File: src/rtl/core_rvfi_csr_dump_if.sv
// RVFI CSR trace bundle: 19 XLEN-wide CSRs in the index order used by the dump sequencer.
interface core_rvfi_csr_dump_if #(
    parameter int XLEN = 64
);
    logic [18:0][XLEN-1:0] val;

    modport I (input val);
    modport O (output val);
endinterface

File: src/rtl/core_rvfi_csr_dump.sv
// Snapshots the RVFI CSR bundle on each accepted retire and streams the enabled
// CSRs one per beat; retires that arrive while a dump is in flight are dropped and counted.
module core_rvfi_csr_dump #(
    parameter int          XLEN     = 64,
    parameter logic [18:0] CSR_MASK = 19'h7FFFF
) (
    input  logic                  g_clk,
    input  logic                  g_reset,
    input  logic                  rvfi_valid,
    input  logic [63:0]           rvfi_order,
    core_rvfi_csr_dump_if.I       csr,
    output logic                  trace_busy,
    output logic                  dump_valid,
    input  logic                  dump_ready,
    output logic [4:0]            dump_idx,
    output logic [XLEN-1:0]       dump_data,
    output logic [63:0]           dump_order,
    output logic                  dump_last,
    output logic [15:0]           drop_count
);

    function automatic logic [4:0] lo_bit(input logic [18:0] m);
        lo_bit = '0;
        for (int i = 18; i >= 0; i--)
            if (m[i]) lo_bit = 5'(i);
    endfunction

    function automatic logic [4:0] hi_bit(input logic [18:0] m);
        hi_bit = '0;
        for (int i = 0; i < 19; i++)
            if (m[i]) hi_bit = 5'(i);
    endfunction

    // Smallest enabled index strictly above cur; cur itself if none.
    function automatic logic [4:0] next_bit(input logic [4:0] cur);
        next_bit = cur;
        for (int i = 18; i >= 0; i--)
            if (CSR_MASK[i] && (5'(i) > cur)) next_bit = 5'(i);
    endfunction

    localparam logic [4:0] LO = lo_bit(CSR_MASK);
    localparam logic [4:0] HI = hi_bit(CSR_MASK);

    typedef enum logic {
        IDLE = 1'b0,
        EMIT = 1'b1
    } state_t;

    state_t                state, state_n;
    logic [4:0]            idx, idx_n;
    logic [18:0][XLEN-1:0] shadow;
    logic [63:0]           shadow_order;
    logic                  hs, last_hs, accept, drop;

    // Dump port: a beat transfers on a cycle where dump_valid && dump_ready;
    // while dump_valid is high and ready is low, idx/data/order/last hold steady.
    assign dump_valid = (state == EMIT);
    assign trace_busy = (state == EMIT);
    assign dump_idx   = idx;
    assign dump_data  = shadow[idx];
    assign dump_order = shadow_order;
    assign dump_last  = (state == EMIT) && (idx == HI);

    assign hs      = dump_valid && dump_ready;
    assign last_hs = hs && dump_last;
    // The final handshake frees the shadow regs, so a retire there is taken.
    assign accept  = rvfi_valid && ((state == IDLE) || last_hs);
    assign drop    = rvfi_valid && (state == EMIT) && !last_hs;

    always_comb begin
        state_n = state;
        idx_n   = idx;
        case (state)
            IDLE: begin
                if (rvfi_valid && (CSR_MASK != '0)) begin
                    state_n = EMIT;
                    idx_n   = LO;
                end
            end
            EMIT: begin
                if (hs) begin
                    if (!dump_last)
                        idx_n = next_bit(idx);
                    else if (rvfi_valid)
                        idx_n = LO;
                    else
                        state_n = IDLE;
                end
            end
            default: state_n = IDLE;
        endcase
    end

    always_ff @(posedge g_clk) begin
        if (g_reset) begin
            state        <= IDLE;
            idx          <= '0;
            shadow       <= '0;
            shadow_order <= '0;
            drop_count   <= '0;
        end else begin
            state <= state_n;
            idx   <= idx_n;
            if (accept) begin
                shadow       <= csr.val;
                shadow_order <= rvfi_order;
            end
            if (drop && (drop_count != 16'hFFFF))
                drop_count <= drop_count + 16'd1;
        end
    end

endmodule

File: src/flat_wrapper.sv
// flat-port wrapper written by rule: the top's interface ports become plain ports
module core_rvfi_csr_dump_flat 
#(
    parameter int          XLEN     = 64,
    parameter logic [18:0] CSR_MASK = 19'h7FFFF
)
  (g_clk, g_reset, rvfi_valid, rvfi_order, trace_busy, dump_valid, dump_ready, dump_idx, dump_data, dump_order, dump_last, drop_count, csr_val);
  core_rvfi_csr_dump_if #(.XLEN(XLEN)) csr_i ();
  input  logic g_clk;
  input  logic g_reset;
  input  logic rvfi_valid;
  input  logic [63:0] rvfi_order;
  output logic trace_busy;
  output logic dump_valid;
  input  logic dump_ready;
  output logic [4:0] dump_idx;
  output logic [XLEN-1:0] dump_data;
  output logic [63:0] dump_order;
  output logic dump_last;
  output logic [15:0] drop_count;
  input wire logic [$bits(csr_i.val)-1:0] csr_val;
  assign csr_i.val = csr_val;
  core_rvfi_csr_dump #(.XLEN(XLEN), .CSR_MASK(CSR_MASK)) u_core (.g_clk(g_clk), .g_reset(g_reset), .rvfi_valid(rvfi_valid), .rvfi_order(rvfi_order), .csr(csr_i), .trace_busy(trace_busy), .dump_valid(dump_valid), .dump_ready(dump_ready), .dump_idx(dump_idx), .dump_data(dump_data), .dump_order(dump_order), .dump_last(dump_last), .drop_count(drop_count));
endmodule
File: config.mk
export PLATFORM = asap7
export DESIGN_NAME = core_rvfi_csr_dump_flat
export DESIGN_NICKNAME = d
export VERILOG_FILES = /design/src/rtl/core_rvfi_csr_dump_if.sv /design/src/rtl/core_rvfi_csr_dump.sv /design/src/flat_wrapper.sv
export SDC_FILE = /design/constraint.sdc
export NUM_CORES = 2
export LEC_CHECK = 0
export ABC_AREA = 1
export BUFFER_PORTS_ARGS = -buffer_cell BUFx2_ASAP7_75t_R
export CAP_MARGIN = 20
export CORE_MARGIN = 2
export CORE_UTILIZATION = 50
export CORNER = BC
export CTS_BUF_LIST = BUFx16f_ASAP7_75t_R
export CTS_CLUSTER_DIAMETER = 20
export DETAILED_ROUTE_END_ITERATION = 10
export HOLD_SLACK_MARGIN = 8.0
export PLACE_DENSITY_LB_ADDON = 0.15
export SLEW_MARGIN = 5
export SYNTH_ARGS = -nofsm -noshare
export SYNTH_HDL_FRONTEND = slang
export SYNTH_SLANG_ARGS = --single-unit
File: constraint.sdc
# times in ps, capacitances in fF
create_clock -name g_clk -period 330 [get_ports g_clk]
set_input_delay 16.5 -clock g_clk [delete_from_list [all_inputs] [get_ports g_clk]]
set_output_delay 16.5 -clock g_clk [all_outputs]
set_load 2 [all_outputs]
### Word-level counts from Yosys, hierarchy flattened

Index checks and enable logic that the tools add are counted.
Widths: inputs -> output; s select.

* add/subtract/negate cells: 1
* $lt $le $gt $ge: 19
* equality and inequality tests: 4
* multiplexer cells: 28
* bitwise operators: 1
* reductions and logical operators: 10

Operators by type and width (number)
* $bmux 64 s5: 1
* $mux 5: 21
* $mux 64: 1
* $gt 4x5->1 const A: 8
* $gt 3x5->1 const A: 4
* $ne 20x19->1 const B: 1
* $add 16x1->16 const B: 1
* $ne 16x16->1 const B: 1
* $gt 5x5->1 const A: 3
* $gt 2x5->1 const A: 2
* $pmux 5 s2: 1
* $logic_and 1x1->1: 7
* $lt 5x6->1 const B: 1
* $eq 5x5->1 const B: 1
* $gt 1x5->1 const A: 1
* $mux 1: 3
* $ne 2x2->1 const B: 1
* $pmux 1 s2: 1
* $reduce_and 2->1: 1
* $logic_not 1->1: 1
* $logic_or 1x1->1: 1
* $not 1->1: 1

* register bits: 1302
* input port bits: 1284
* logic and storage cells: 86

### Longest topological paths before layout

* depth in word-level cells: 22
* mapped depth: 12
* gate-level depth less buffers: 10

### Worst setup path before layout

OpenSTA, ideal clock, no wires.

* path kind: register -> register
* from: reg u_core.idx[2] (netlist: u_core.dump_idx[2])
* to: reg u_core.shadow[1097] (netlist name)
* arrival: 237.0 ps
* data required time: 315.0 ps
* setup slack: 77.9 ps
* stages on the path, launching flop included: 12
* buffers on the path: 3
* path through: DFFHQNx1 -> NAND2x2 -> NOR2x2 -> AOI21x1 -> INVx2 -> NAND2x2 -> NOR2x2 -> BUFx3 -> BUFx6f -> BUFx2 -> AOI21x1 -> OA21x2

* cells in the longest elaborated chain, start to end: 5

RTL lines
* start, declared: RTL line core_rvfi_csr_dump.sv:50 `logic [4:0] idx, idx_n;`
* start signal, assigned: RTL line core_rvfi_csr_dump.sv:103 `idx <= idx_n;`
* $eq 5x5->1: RTL line core_rvfi_csr_dump.sv:62 `assign dump_last = (state == EMIT) && (idx == HI);`
* $logic_and 1x1->1: RTL line core_rvfi_csr_dump.sv:62
* $logic_and 1x1->1: RTL line core_rvfi_csr_dump.sv:65 `assign last_hs = hs && dump_last;`
* $logic_or 1x1->1: RTL line core_rvfi_csr_dump.sv:67 `assign accept = rvfi_valid && ((state == IDLE) || last_hs);`
* $logic_and 1x1->1: RTL line core_rvfi_csr_dump.sv:67
* end signal, assigned: RTL line core_rvfi_csr_dump.sv:105 `shadow <= csr.val;`
* end, declared: RTL line core_rvfi_csr_dump.sv:51 `logic [18:0][XLEN-1:0] shadow;`

Every way passes these cells.
A chain may end at the register's enable or synchronous reset.

### Worst setup path after layout

* from: reg u_core.idx[0] (netlist: u_core.dump_idx[0])
* to: reg u_core.shadow[109] (netlist name)

Same word-level chain as after synthesis.

==> metrics <==
CP Class=reg -> reg; VDD IR max=approximately 6 mV; Antenna Nets Post-Route=0; CP Max Fanout=roughly 100; Max Clk Rate=between 2000 and 3000 MHz; Port Buffers=~1400; register area share after synthesis=roughly two fifths; Pint=between 10 and 15 mW; M4 Wirelength=between 8 and 9 mm; share of cells above drive strength 1=about 56%; min-delay worst type=in -> reg; worst r2r src=u_core.dump_idx[0]; # diodes=0; minimum setup slack in the final design=-37.7 ps; total wire length=~46 mm; Total GRT Usage=roughly a fifth; io pins=1436; Final Hold Viols=267; Async S/R FF share, synth=0%; Routed WL per cell=~3.2 µm; PD cells=11300 mW/mm²; Clk pin slew, worst setup/hold paths=~22 ps; Final nets=15100; Starting Density=50.4%; kind of start point of the critical path=flip-flop; max_slew headroom=between 10% and 20%; WL M2=approximately 13 mm; DRT Pass-1 Iters=7; Final Power=around 16 mW; Clk network pwr share=roughly 28%; failing checks=hold timing, setup timing; final core occ=73.4%; Synth Flop Type=DFFHQNx1; crit path time final=368 ps; final instance area=between 0.001 and 0.0015 mm²; gr ovfl total=0; Vias/cell=about 7.3; core footprint=~0.0019 mm²; reg2reg path depth=15; Die Span X=slightly below 50 µm; Synthesized Nets=9558; routed vias=104000; RSZ-0062 raised after global routing=yes; M3 Routed Length=between 20 and 25 mm; FF-to-FF setup slack=-38 ps; Die Area=about 0.0023 mm²; Die H=around 48 µm; largest net degree at the start of global routing=about 100; Worst-Margin Slew=270 ps; Rows=around 160; setup TNS=-6109 ps; Leak=roughly 830 nW; Clock Path Buffers=3; worst clock skew=roughly 8.4 ps; CTS buffer count=71; dpl ws=approximately 25 ps; Mapped Cells=just over 8000; FF+latch count, synth=~1300; switch share=between 30 and 40%; vias in the first global route=77200; synthesized area=980 µm²; Post-Syn Area per Cell=around 0.12 µm²; max-slew violations=0; Slowest cell on crit path=DFFHQNx2; half-perimeter wire length after placement=31.0 mm; Ys Warns=1; drt drc=0; max-cap viol count=0; CP peak stage delay=approximately 46 ps; CP delay by family, top=buffers and inverters; GP Congestion=0.658; htree depth=3; Tcrit/Tclk final=111%; sequential power share=41.9%; Initial DRC Count=2125; Synth cell types=31; Worst Path Buf+Inv=9; Area growth syn-to-layout=45.6%; Req. time, crit path=approximately 390 ps; Net Sw Power=4.88 mW; Hold Path End=u_core.shadow[373]; Hold Worst Slack=-35.2 ps; Setup Viol. Count Final=about 430; TritonCTS Sinks=approximately 1300; outcome=finished with violations; hold wc startpoint=csr_val[373]; Comb pwr share=29.9%; Worst Path Arrival=about 430 ps; CP Capture Type=flip-flop; first-pass GRT wire length=about 54 mm; dpl cell area=roughly 0.0011 mm²; hold depth=4; RR Endpoint=u_core.shadow[109]; CTS tree=built; Clock Tree Root=BUFx16f; Worst-Skew Late Latency=around 76 ps; cells along the critical path=BUFx3 > INVx3 > NOR2x2 > BUFx6f > BUFx3 > AOI21x1 > INVx2 > NAND2x2 > NOR2x2 > BUFx6f > BUFx24 > AOI21x1 > BUFx2 > OA21x2 > BUFx2
-- flip-flops by register name, summed over array words and instances (netlist names) --
name               count
u_core.dump_idx        5
u_core.dump_valid      1
u_core.shadow       1216
u_core.drop_count     16
u_core.dump_order     64
-- layout by cell type, fill, tap and decap left out, drive strengths merged --
cell type     n
BUF        6168
INV        2517
OA21       1341
DFFHQN     1302
AOI21      1240
AO22        516
OAI21       383
NAND2       148
NOR2        102
AND2         65
AOI22        50
AOI221       10
AND3         10
AO21         10
NAND3         6
NOR3          4
XOR2          4
AOI211        2
AND4          2
CKINVDC       2
AO221         1
OR2           1
-- power groups by stage --
stage	combinational, mW	clock [mW]	sequential (mW)
3_5_place_dp	3.24	0	6.92
3_3_place_gp	3.23	0	6.91
4_1_cts	3.90	4.44	6.74
2_1_floorplan	2.41	0	6.90
5_1_grt	4.89	4.61	6.75
6_report	4.80	4.52	6.74
-- worst reg2reg max path, stage delays in order, from the launching register on --
cell and delay [ps]:
DFFHQNx2 46, BUFx3 18, INVx3 7, NOR2x2 13, BUFx6f 17, BUFx3 14, AOI21x1 15, INVx2 14
NAND2x2 15, NOR2x2 14, BUFx6f 21, BUFx24 37, AOI21x1 79, BUFx2 18, OA21x2 15, BUFx2 14
-- Yosys cell counts, types with 38 or more instances --
library cell / number / area, µm²
INVx1: 2470 / 108
OA21x2: 1341 / 137
DFFHQNx1: 1302 / 380
AOI21x1: 1240 / 145
AO22x1: 516 / 67.7
OAI21x1: 383 / 44.7
BUFx2: 338 / 24.6
NAND2x1: 146 / 12.8
NOR2x1: 100 / 8.75
BUFx3: 77 / 6.74
BUFx6f: 70 / 10.2
AND2x2: 64 / 5.60
AOI22x1: 50 / 7.29
BUFx4: 45 / 4.59
BUFx4f: 38 / 4.43
-- layout make-up --
cell class / count / area [µm²]
Inverter: 2472 / 108
Fill cell: 8346 / 517
Tap cell: 408 / 11.9
Multi-Input combinational cell: 3895 / 438
Sequential cell: 1302 / 380
Clock buffer: 77 / 24.7
Clock inverter: 47 / 3.75
Timing Repair Buffer: 6091 / 460
-- metrics by stage --
stage,hold WS (ps),cells
after floorplan,21.7,8274
after global placement,39.5,9741
after detailed placement,39.8,9741
after CTS,-49.9,11900
after global routing,-34.2,14300
final,-35.2,14300
-- what timing repair did --
item                                    in CTS  in global routing
pin swaps                                   78                120
setup buffers                               19                 32
gates resized for setup                    153                116
endpoints found under the hold margin     1293                888
hold buffers                              1981               2383
cloned                                       5                 12
endpoints found under the setup margin      64                248
-- kinds of logic (layout without fill, tap and decap cells) --
| kind of cell | count (synthesis) | in the layout | synth area share [%] |
|---|---|---|---|
| flops | 1302 | 1302 | 38.7 |
| simple gates | 337 | 338 | 3.11 |
| buf+inv | 3078 | 8687 | 16.8 |
| xor+xnor | 4 | 4 | 0.0655 |
| compound gates | 3553 | 3553 | 41.3 |
-- how the worst max path moves through the flow --
| stage | from | end | slack, ps | cells after the start |
|---|---|---|---|---|
| floorplan | u_core.dump_idx[2] | u_core.shadow[1097] | 78 | 11 |
| global placement | u_core.dump_idx[1] | dump_data[22] | 22 | 10 |
| detailed placement | u_core.dump_idx[1] | dump_data[22] | 25 | 10 |
| CTS | u_core.dump_idx[0] | dump_data[55] | -33 | 11 |
| global route | u_core.dump_idx[0] | dump_data[1] | -38 | 12 |
| finish | u_core.dump_idx[0] | u_core.shadow[109] | -38 | 15 |
-- layer usage --
metal  share of wire, %  GRT usage [%]
M2                   28           40.4
M7                 0.20              0
M6                0.077              0
M4                   18           12.0
M3                   45           37.3
M5                  7.7           7.67
(Power assumes the default switching activity.)
